File: src/rtl/cyc_ctrl_pkg.sv
// Shared types and constants for the rk16 instruction-cycle controller.
package cyc_ctrl_pkg;

  localparam int unsigned XLEN_DEF = 16;
  localparam int unsigned ILEN_DEF = 32;
  localparam int unsigned NSTG     = 4;

  localparam int unsigned STG_IF = 0;
  localparam int unsigned STG_RD = 1;
  localparam int unsigned STG_EX = 2;
  localparam int unsigned STG_WB = 3;

  typedef enum logic [1:0] {
    SYNC   = 2'd0,
    RUN    = 2'd1,
    HALTED = 2'd2,
    STEP   = 2'd3
  } state_t;

  // True when at most one bit of the stage vector is set.
  function automatic logic onehot0(input logic [NSTG-1:0] v);
    return (v & (v - NSTG'(1))) == '0;
  endfunction

endpackage

File: src/rtl/cyc_ctrl_stg_chk.sv
// Stage-bus integrity check: flags a multi-hot stage vector or a strobe
// that does not match the current stage.
module stg_chk
  import cyc_ctrl_pkg::*;
(
  input  logic [NSTG-1:0] stage,
  input  logic [NSTG-1:0] stg_clk,
  output logic            multi_hot,
  output logic            err_now
);

  always_comb begin
    multi_hot = !onehot0(stage);
    err_now   = multi_hot || ((stg_clk != '0) && (stg_clk != stage));
  end

endmodule

File: src/rtl/cyc_ctrl.sv
// Instruction-cycle controller: owns PC/IR and gates memory/register strobes
// by run state. Optional single-step support under CYC_CTRL_STEP_EN.
module cyc_ctrl
  import cyc_ctrl_pkg::*;
#(
  parameter int unsigned     XLEN     = XLEN_DEF,
  parameter int unsigned     ILEN     = ILEN_DEF,
  parameter logic [XLEN-1:0] RESET_PC = '0
) (
  input  logic            clk,
  input  logic            rst,
  input  logic [NSTG-1:0] stage,
  input  logic [NSTG-1:0] stg_clk,
  input  logic [ILEN-1:0] imem_rdata,
  input  logic            is_load,
  input  logic            is_store,
  input  logic            writes_rd,
  input  logic            is_jump,
  input  logic [XLEN-1:0] jump_tgt,
  input  logic            is_halt,
  input  logic            halt_req,
  input  logic            run_req,
`ifdef CYC_CTRL_STEP_EN
  input  logic            step_req,
`endif
  output logic [XLEN-1:0] imem_addr,
  output logic [ILEN-1:0] ir,
  output logic            dmem_re,
  output logic            dmem_we,
  output logic            rf_we,
  output logic            halted,
  output logic            stage_err
);

  state_t          state, state_nxt;
  logic [XLEN-1:0] pc;
  logic            multi_hot, err_now, boundary, active;

  stg_chk u_stg_chk (
    .stage     (stage),
    .stg_clk   (stg_clk),
    .multi_hot (multi_hot),
    .err_now   (err_now)
  );

  assign boundary  = (stage == NSTG'(1)) && (stg_clk == '0);
  assign active    = (state == RUN) || (state == STEP);
  assign imem_addr = pc;

  // Next-state: a zero stage bus means the generator was re-reset.
  always_comb begin
    state_nxt = state;
    if (stage == '0) begin
      state_nxt = SYNC;
    end else begin
      case (state)
        SYNC: if (boundary) state_nxt = RUN;
        RUN: begin
          if (multi_hot)
            state_nxt = HALTED;
          else if (stg_clk[STG_WB] && (is_halt || halt_req || stage_err || err_now))
            state_nxt = HALTED;
        end
        HALTED: begin
          if (boundary) begin
            if (run_req && !halt_req)
              state_nxt = RUN;
`ifdef CYC_CTRL_STEP_EN
            else if (step_req && !run_req)
              state_nxt = STEP;
`endif
          end
        end
`ifdef CYC_CTRL_STEP_EN
        STEP: if (multi_hot || stg_clk[STG_WB]) state_nxt = HALTED;
`endif
        default: state_nxt = SYNC;
      endcase
    end
  end

  // Strobes follow the stage bus with no added latency.
  always_comb begin
    dmem_re = active && stage[STG_EX] && is_load;
    dmem_we = active && stg_clk[STG_EX] && is_store;
    rf_we   = active && stg_clk[STG_WB] && writes_rd;
    halted  = (state == HALTED);
  end

  always_ff @(posedge clk) begin
    if (rst) begin
      state     <= SYNC;
      pc        <= RESET_PC;
      ir        <= '0;
      stage_err <= 1'b0;
    end else begin
      state <= state_nxt;
      if (err_now) stage_err <= 1'b1;
      if (active && stg_clk[STG_IF]) ir <= imem_rdata;
      if (active && stg_clk[STG_WB]) pc <= is_jump ? jump_tgt : pc + XLEN'(1);
    end
  end

endmodule

File: config.mk
export PLATFORM = asap7
export DESIGN_NAME = cyc_ctrl
export DESIGN_NICKNAME = d
export VERILOG_FILES = /design/src/rtl/cyc_ctrl_pkg.sv /design/src/rtl/cyc_ctrl_stg_chk.sv /design/src/rtl/cyc_ctrl.sv
export SDC_FILE = /design/constraint.sdc
export NUM_CORES = 1
export LEC_CHECK = 0
export BUFFER_PORTS_ARGS = -buffer_cell BUFx3_ASAP7_75t_R
export CORE_ASPECT_RATIO = 0.5
export CORE_UTILIZATION = 46
export CORNER = WC
export CTS_CLUSTER_DIAMETER = 15
export DETAILED_ROUTE_END_ITERATION = 8
export PLACE_DENSITY_LB_ADDON = 0.15
export SETUP_SLACK_MARGIN = 30.0
export SYNTH_ARGS = -nofsm -noshare
export SYNTH_HDL_FRONTEND = slang
export SYNTH_SLANG_ARGS = --single-unit
File: constraint.sdc
# times in ps, capacitances in fF
create_clock -name clk -period 380 [get_ports clk]
set_input_delay 19 -clock clk [delete_from_list [all_inputs] [get_ports clk]]
set_output_delay 19 -clock clk [all_outputs]
set_load 1 [all_outputs]
==> results of run 1 <==
## routing by layer
metal | vias to the layer above | routed length (um) | GRT usage (%)
M1 | 1509 | - | -
M2 | 1924 | 345 | 17.8
M3 | 230 | 485 | 18.2
M4 | 83 | 95 | 3.40
M5 | 0 | 74 | 4.38
M6 | 0 | 0 | 0
M7 | - | 0 | 0
## worst max-delay path by stage
stage / from / end / slack [ps]
floorplan: imem_addr[0] / imem_addr[10] / -56
global placement: imem_addr[4] / imem_addr[11] / -27
global route: imem_addr[4] / imem_addr[11] / -38
CTS: imem_addr[4] / imem_addr[15] / -34
finish: imem_addr[4] / imem_addr[15] / -33
detailed placement: imem_addr[4] / imem_addr[15] / -30
## through the flow
stage | setup TNS, ps | cells
6_report | -169 | 569
5_1_grt | -246 | 569
4_1_cts | -191 | 548
3_5_place_dp | -163 | 486
3_3_place_gp | -130 | 486
2_1_floorplan | -306 | 357
## cell usage after synthesis, types with 2 or more instances
master | number | area share, %
BUFx2 | 61 | 11
INVx1 | 57 | 6.1
AO21x1 | 52 | 11
DFFHQNx1 | 51 | 36
OA211x2 | 36 | 10
OR3x1 | 18 | 3.8
AND3x1 | 15 | 3.2
OA21x2 | 14 | 3.5
AND2x2 | 6 | 1.3
NAND2x1 | 6 | 1.3
NOR2x1 | 5 | 1.1
AO32x1 | 4 | 1.1
AOI21x1 | 4 | 1.1
OR4x2 | 4 | 1.1
XOR2x2 | 4 | 1.6
OAI21x1 | 3 | 0.86
OR4x1 | 3 | 0.75
AND4x1 | 2 | 0.50
AND5x1 | 2 | 0.57
AO22x1 | 2 | 0.64
## final cells by class
class	instances	area (um2)
clock inverters	1	0.0729
flip-flops and latches	51	14.9
clock buffers	7	0.831
inverters	57	2.52
multi-input cells	188	19.2
well taps	48	1.40
repair buffers	217	18.1
fillers	457	29.1
## logic make-up (layout without fill, tap and decap cells)
group,Yosys count,count (layout)
fa+ha+maj,1,1
compound gates,117,117
simple gates,65,65
buf+inv,118,282
xor+xnor,5,5
flops,51,51
## power by group through the flow
stage / clock network (W) / logic (W) / registers [W]
floorplan: 0 / 0.0000129 / 0.000130
global placement: 0 / 0.0000260 / 0.000130
detailed placement: 0 / 0.0000263 / 0.000130
CTS: 0.0000727 / 0.0000332 / 0.000125
global route: 0.0000761 / 0.0000374 / 0.000125
finish: 0.0000724 / 0.0000358 / 0.000125
## flip-flops by register name (all words and copies together) (netlist names)
register,flops
ir,32
imem_addr,16
state,2
stage_err,1
## worst register-to-register path: stages (launching register included)
cell	delay [ps]
DFFHQNx1	86
OR5x2	92
OR4x2	86
OR3x1	56
OA211x2	50
OR3x1	43
## timing repair
action	4_1_cts	5_1_grt
setup buffers	4	2
cloned	1	0
hold endpoints to repair	44	19
hold buffers	49	19
endpoints found under the setup margin	16	14
resized for setup	13	3
pin swaps	10	10
==> results.yml, run 1 <==
run_status:
  run_status: "complete, but fails checks"
  failed_checks: "negative setup slack"
clock_tree:
  clkTransAtPathRegs_ps: 43
  htree_levels: 2
  cts_tree: "built"
  clkLatencyLatePin_ps: 84
  cts_buffers: 5
  cts_root_buf: "BUFx4"
  clk_path_buf_depth: 2
  cts.sinks: 51
route:
  antenna_left: 0
  drt_iter0_markers: 53
  wl_mm: 1.00
  drt_pre_antenna_iters: 4
  avgViaCountPerCell: 6.58
  drcViolationCount: 0
  vias: 3746
  wl_per_cell_um: 1.76
sta:
  hold_ws_ps: 0.723
  layout_min_cycle_time_ps: 413
  finalHoldViolations: 0
  fin_ws_ps: -33.1
  tightest_slew_ps: 173
  final.period_utilization_pct: 109
  skew_ps: 5.28
  fmax_mhz: 2420
  setup_violations: 8
  slew_headroom_pct: 45.9
  grt_setup_unrepaired: "true"
  drv_slew: 0
cells_and_area:
  drive_gt1_share_pct: 57.0
  antenna_cells: 0
  fin_area_um2: 57.0
  layout_commonest_cell: "BUFx3"
  area_growth_pct: 39.3
  postLayoutCoreUtil_pct: 66.2
  most-common-layout-cells: "BUFx3 (121), BUFx2 (90), INVx1 (55)"
  nets: 585
worst_setup_path:
  r2r-end: "imem_addr[15]"
  r2r_slack_ps: -33
  crit_path_end_kind: "flip-flop"
  critical_path_buf_inv_count: 0
  cp-start-kind: "flip-flop"
  crit_arrival_ps: 496
  cp_slowest_cell: "OR5x2"
  worstPathRequired_ps: 463
  cp_max_fo: 6
  max_stage_delay_ps: 92
  r2r_cells: 5
  critPathTopFamily: "simple AND/OR/NAND/NOR gates"
  critical_path_class: "reg2reg"
  cp_cell_sequence: "OR5x2, OR4x2, OR3x1, OA211x2, OR3x1"
  crit_cells: 5
  crit_top_cell: "OR3x1"
  r2r_start: "imem_addr[4]"
grt:
  grt_start_max_net_pins: 32
  grt_pass1_vias: 3669
  grt_pass1_wl_mm: 1.56
  track_usage_pct: 9.00
  grt.overflow.total: 0
synthesis:
  synth-seq-cells: 51
  synthAdderAreaFrac_pct: 0.321
  synth.distinct_cells: 28
  ys.flop_type: "DFFHQNx1"
  syn_area_per_cell_um2: 0.115
  synth-compound-area-share_pct: 29.5
  synth-xor-area-share_pct: 1.96
  ys_seq_area_share_pct: 36.4
  netlist_area_um2: 40.9
  synth-simple-area-share_pct: 14.9
  synth_comb_area_leader: "compound AO/OA/AOI/OAI gates"
  yosys_warnings: 1
  syn-instance-count: 357
  synth_nets: 422
  ys_async_sr_fraction_pct: 0
pwr:
  power.leakage_nw: 911
  p_seq_share_pct: 53.5
  sw_frac_of_total_pct: 23.1
  p_int_w: 0.000178
  clkPwrFrac_pct: 31.1
  power_density_nw_per_um2: 4080
  combPwrFrac_pct: 15.4
  p_sw_w: 0.0000538
  ir_drop_v: 0.00153
  total_power_w: 0.000233
min_path:
  min_from: "rst"
  hold-path-cell-count: 4
  min_path_type: "in2reg"
  min_delay_worst_endpoint: "imem_addr[8]"
placement:
  gp_congestion: 0.550
  placed_area_um2: 50.0
  dp_hpwl_um: 699
  dp_slack_ps: -30.0
  port_buffers: 117
floorplanning:
  die_x_um: 15.3
  pin_count: 118
  die_area_um2: 133
  core_area_um2: 86.1
  start_util_pct: 47.5
  die_y_um: 8.67
  row_count: 24
flow_run:
  maxCapViolations: 0
(Power assumes the default switching activity.)
==> run 2, diff against run 1 <==
CORE_UTILIZATION = 50   (was 46)
PLACE_DENSITY = 0.83   (was unset)
PLACE_DENSITY_LB_ADDON = unset   (was 0.15)
RECOVER_POWER = 50   (was unset)
clock period = 530 ps   (was 380 ps; I/O delays follow)
==> run 2 against run 1 <==
  * The flow now finishes without violations
  * Count of clock-buffer cells in the layout unchanged
  * Final cell count decreased by 9.5%
  * Design area decreased by 8.7%
  * Critical path depth decreased by 1
  * Sequential power decreased by 29%
  * Power decreased by 25%
  * Critical path type is now reg2out
  * Critical endpoint is now dmem_re
  * Largest power group unchanged
==> results.yml, run 2 (same netlist as run 1, synthesis figures left out) <==
clock_tree:
  cts_root_buf: "BUFx4"
  clkLatencyLatePin_ps: 85
  cts.sinks: 51
  cts_buffers: 5
  htree_levels: 2
  clk_path_buf_depth: 2
  cts_tree: "built"
  post-cts-setup-buffers: 0
  clkTransAtPathRegs_ps: 43
worst_setup_path:
  critical_path_class: "reg2out"
  cp_cell_sequence: "INVx1, BUFx2, AND3x1, BUFx3"
  r2r_cells: 5
  cp-startpoint: "state[0]"
  cp_max_fo: 37
  r2r-end: "imem_addr[11]"
  cp_slowest_cell: "BUFx2"
  r2r_slack_ps: 68
  worstPathRequired_ps: 503
  max_stage_delay_ps: 123
  r2r_start: "imem_addr[0]"
  crit_path_end_kind: "output port"
  crit_arrival_ps: 461
  cp-start-kind: "flip-flop"
route:
  drt_iter0_markers: 148
  wl_per_cell_um: 1.81
  drcViolationCount: 0
  avgViaCountPerCell: 6.91
  wl_um: 930
  vias: 3560
  drt_pre_antenna_iters: 3
  antenna_left: 0
sta:
  drv_slew: 0
  fmax_mhz: 2050
  skew_ps: 5.91
  layout_min_cycle_time_ps: 487
  slew_headroom_pct: 26.3
  setup_violations: 0
  grt_setup_unrepaired: "false"
  tightest_slew_ps: 236
  final.period_utilization_pct: 91.9
  tns_ps: 0
  finalHoldViolations: 0
grt:
  grt_start_max_net_pins: 38
  grt.overflow.total: 0
  grt_pass1_wl_mm: 1.45
  grt_pass1_vias: 3368
  track_usage_pct: 9.09
cells_and_area:
  layout_commonest_cell: "BUFx2"
  largest_reg_flops: 32
  postLayoutCoreUtil_pct: 65.8
  fin_area_um2: 52.0
  top_register: "ir"
  area_growth_pct: 27.2
  most-common-layout-cells: "BUFx2 (97), BUFx3 (67), INVx1 (56)"
  nets: 533
  antenna_cells: 0
  fillers: 429
  drive_gt1_share_pct: 51.8
  final_cells: 515
pwr:
  ir_drop_v: 0.00220
  power.leakage_nw: 764
  total_power_w: 0.000175
  power_density_nw_per_um2: 3360
placement:
  post-place-cells: 462
  gp_congestion: 0.534
  dp_hpwl_um: 646
  port_buffers: 117
  placed_area_um2: 48.3
min_path:
  hold-path-cell-count: 4
  min_path_type: "in2reg"
  min_delay_worst_endpoint: "state[0]"
  min_from: "is_halt"
floorplanning:
  core_area_um2: 79.1
  die_x_um: 14.8
  die_area_um2: 124
  start_util_pct: 51.7
  die_y_um: 8.40
  pin_count: 118
  row_count: 23
run_status:
  run_status: "finished, final reports clean"
flow_run:
  maxCapViolations: 0
==> run 2: report_power, final <==
part	leakage, nW	switching, W	internal [W]
combinational	614	0.00000870	0.0000135
clock	21.8	0.0000307	0.0000319
sequential	128	0.0000000856	0.0000891
==> run 2: per-layer routing <==
layer | vias up | wire length [um] | track usage, %
M3 | 258 | 444 | 18.7
M6 | 0 | 0 | 0
M2 | 1805 | 317 | 18.5
M7 | - | 0 | 0
M1 | 1405 | - | -
M5 | 2 | 68 | 3.82
M4 | 90 | 99 | 3.39
==> run 2: area by class of cell <==
cell class / count / area (um2) / area share, %
inverter: 57 / 2.51 / 4.82
clock inverter: 1 / 0.102 / 0.196
timing repair buffer: 165 / 13.0 / 25.1
clock buffer: 7 / 1.06 / 2.05
sequential: 51 / 14.9 / 28.6
multi-input combinational: 188 / 19.1 / 36.7
tap: 46 / 1.34 / 2.58
==> run 2: through the flow <==
| step | hold WS [ps] | worst slack [ps] |
|---|---|---|
| 4_1_cts | 0.0894 | 69.3 |
| 5_1_grt | 1.71 | 29.3 |
| 3_5_place_dp | 59.6 | 74.3 |
| 2_1_floorplan | 56.5 | 94.4 |
| 6_report | 5.90 | 42.9 |
| 3_3_place_gp | 59.2 | 79.7 |
==> run 2: worst max-delay path by stage <==
| stage | end | slack (ps) | depth (start not counted) |
|---|---|---|---|
| floorplan | imem_addr[10] | 94 | 6 |
| global placement | imem_addr[11] | 80 | 5 |
| detailed placement | imem_addr[11] | 74 | 5 |
| CTS | imem_addr[11] | 69 | 5 |
| global route | rf_we | 29 | 4 |
| finish | dmem_re | 43 | 4 |
==> run 2: critical path, delay by kind of cell (launching register included) <==
kind          cells  cell delay (ps)
simple gates      1               70
buf+inv           3              203
flops             1               88
==> run 2: timing repair <==
item | in CTS | in global routing
gates resized for setup | 0 | 0
endpoints found under the hold margin | 42 | 2
hold buffers | 43 | 2
==> run 3, diff against run 2 <==
ABC_AREA = 1   (was unset)
BUFFER_PORTS_ARGS = unset   (was -buffer_cell BUFx3_ASAP7_75t_R)
DONT_BUFFER_PORTS = 1   (was unset)
PLACE_DENSITY = 0.7   (was 0.83)
SKIP_CTS_REPAIR_TIMING = 1   (was unset)
==> run 3 against run 2 <==
  * The flow now finishes with violations (negative hold slack)
  * Largest power group unchanged
  * Sequential power about the same
  * Sequential share of layout area increased by 2.5 points
  * Critical path type is now reg2reg
  * Non-clock buffer count decreased by 62
==> results.yml, run 3 <==
synthesis:
  netlist_area_um2: 42.2
  synth_top_area_share_pct: 35.3
  ys_top_cells_by_area: "DFFHQNx1 (35%), OA211x2 (9.7%), NAND2x1 (9.5%)"
  syn_area_per_cell_um2: 0.118
  yosys_warnings: 1
  ys_async_sr_fraction_pct: 0
  ys.flop_type: "DFFHQNx1"
  ys_seq_area_share_pct: 35.3
  synth_nets: 421
  synth-seq-cells: 51
  synth.distinct_cells: 31
  synth_commonest_cells: "INVx1 (59), DFFHQNx1 (51), NAND2x1 (46)"
  synth.most_common_cell: "INVx1"
  post-synth-top-area-cell: "DFFHQNx1"
  syn-instance-count: 356
placement:
  dp_hpwl_um: 567
  placed_area_um2: 39.4
  gp_congestion: 0.533
  dp_slack_ps: 142
  port_buffers: 0
sta:
  slew_headroom_pct: 35.4
  setup_violations: 0
  drv_slew: 0
  tightest_slew_ps: 207
  fmax_mhz: 2360
  tns_ps: 0
  fin_ws_ps: 106
  finalHoldViolations: 1
  grt_setup_unrepaired: "false"
  hold_ws_ps: -4.84
  final.period_utilization_pct: 80.1
  layout_min_cycle_time_ps: 424
  skew_ps: 7.03
clock_tree:
  cts_root_buf: "BUFx4"
  clk_path_buf_depth: 2
  cts_tree: "built"
  clkLatencyLatePin_ps: 86
  clkTransAtPathRegs_ps: 47
  htree_levels: 2
  cts_buffers: 5
  cts.sinks: 51
grt:
  grt_busiest_layer: "M2"
  track_usage_pct: 7.26
  use_m3_pct: 13.4
  grt_pass1_vias: 2610
  grt_util_m2_pct: 14.3
  grt_start_max_net_pins: 65
  grt_pass1_wl_mm: 1.19
  use_m4_pct: 4.62
  grt.overflow.total: 0
cells_and_area:
  largest_reg_flops: 32
  regArea_um2: 14.9
  fillers: 415
  nets: 479
  top_register: "ir"
  drive_gt1_share_pct: 43.6
  multiInputGateArea_um2: 19.8
  layout_commonest_cell: "BUFx2"
  area_growth_pct: 13.6
  antenna_cells: 0
  fin_area_um2: 47.9
  most-common-layout-cells: "BUFx2 (102), INVx1 (64), DFFHQNx1 (51)"
floorplanning:
  die_y_um: 8.49
  row_count: 23
  die_x_um: 15.0
  die_area_um2: 127
  pin_count: 118
  core_area_um2: 80.5
  start_util_pct: 52.4
run_status:
  failed_checks: "negative hold slack"
  run_status: "complete, but fails checks"
worst_setup_path:
  r2r_slack_ps: 106
  critical_path_class: "reg2reg"
  cp_max_fo: 5
  worstPathRequired_ps: 602
  crit_arrival_ps: 496
  crit_path_end_kind: "flip-flop"
  cp-start-kind: "flip-flop"
pwr:
  sw_frac_of_total_pct: 22.7
  p_int_w: 0.000127
  p_seq_share_pct: 54.3
  combPwrFrac_pct: 8.6
  p_sw_w: 0.0000375
  total_power_w: 0.000165
  power_density_nw_per_um2: 3440
  power.leakage_nw: 670
  ir_drop_v: 0.00180
  clkPwrFrac_pct: 37.1
route:
  drcViolationCount: 0
  vias: 3057
  antenna_left: 0
  wl_per_cell_um: 1.80
  wl_m2_um: 285
  wl_um: 828
  drt_pre_antenna_iters: 3
  avgViaCountPerCell: 6.63
  wl_m4_um: 93
  drt_iter0_markers: 47
  route.m3.wl_um: 375
flow_run:
  maxCapViolations: 0
min_path:
  min_path_type: "in2reg"
[run 3: changes by cell type in the layout (fill, tap and decap cells not counted), sizes merged, moves of 4 or more]
cell   change
BUF       -63
NAND2     +42
AO21      -28
OR3       -17
NOR2      +10
INV        +9
OAI21      +7
OR4        -7
AND3       -6
OA21       +5
AND2       -4
AO32       -4
AOI21      +4
[run 3: worst paths after layout]
| check | cells past startpoint | from | end |
|---|---|---|---|
| setup reg to reg | 9 | imem_addr[1] | imem_addr[14] |
| hold reg to reg | 1 | imem_addr[10] | imem_addr[10] |
| hold / removal | 2 | rst | imem_addr[10] |
| setup / recovery | 9 | imem_addr[1] | imem_addr[14] |
[run 3: power groups by stage]
| stage | logic (W) | registers, W | clock network (W) |
|---|---|---|---|
| final | 0.0000141 | 0.0000895 | 0.0000612 |
| after floorplan | 0.00000883 | 0.0000935 | 0 |
| after CTS | 0.00000717 | 0.0000895 | 0.0000618 |
| after global placement | 0.00000706 | 0.0000935 | 0 |
| after detailed placement | 0.00000716 | 0.0000935 | 0 |
| after global routing | 0.0000148 | 0.0000896 | 0.0000646 |
[run 3: worst max-delay path, stage by stage, from the launching register on]
cell and delay [ps]:
DFFHQNx1 102, NOR2x1 47, NAND3x2 41, NOR2x2 40
NAND3x2 39, XOR2x1 41, OAI21x1 17, BUFx2 33
AOI21x1 16, BUFx2 32
[run 3: stage by stage]
stage               util, %  std cells
global placement       49.0        353
global route           59.5        461
finish                 59.5        461
floorplan                 -        356
CTS                    50.6        361
detailed placement     49.0        353
[run 3: per-layer routing]
layer / part of all wire (%) / vias up
M3: 45 / 207
M7: 0 / -
M2: 34 / 1549
M4: 11 / 81
M5: 8.8 / 0
M1: - / 1220
M6: 0 / 0
[run 3: cells by family after synthesis]
logic type	after synthesis	synth area share [%]
AOI/OAI and AO/OA	100	26.0
xor gates and xnor gates	6	2.32
DFF	51	35.3
buffers and inverters	118	17.5
and+or+nand+nor	81	18.8
[run 3: layout make-up]
| type | instances | share of cell area (%) |
|---|---|---|
| multi-input combinational | 187 | 41.4 |
| sequential | 51 | 31.0 |
| timing repair buffer | 103 | 15.8 |
| inverter | 66 | 6.18 |
| tap | 46 | 2.80 |
| clock buffer | 6 | 1.98 |
| clock inverter | 2 | 0.822 |
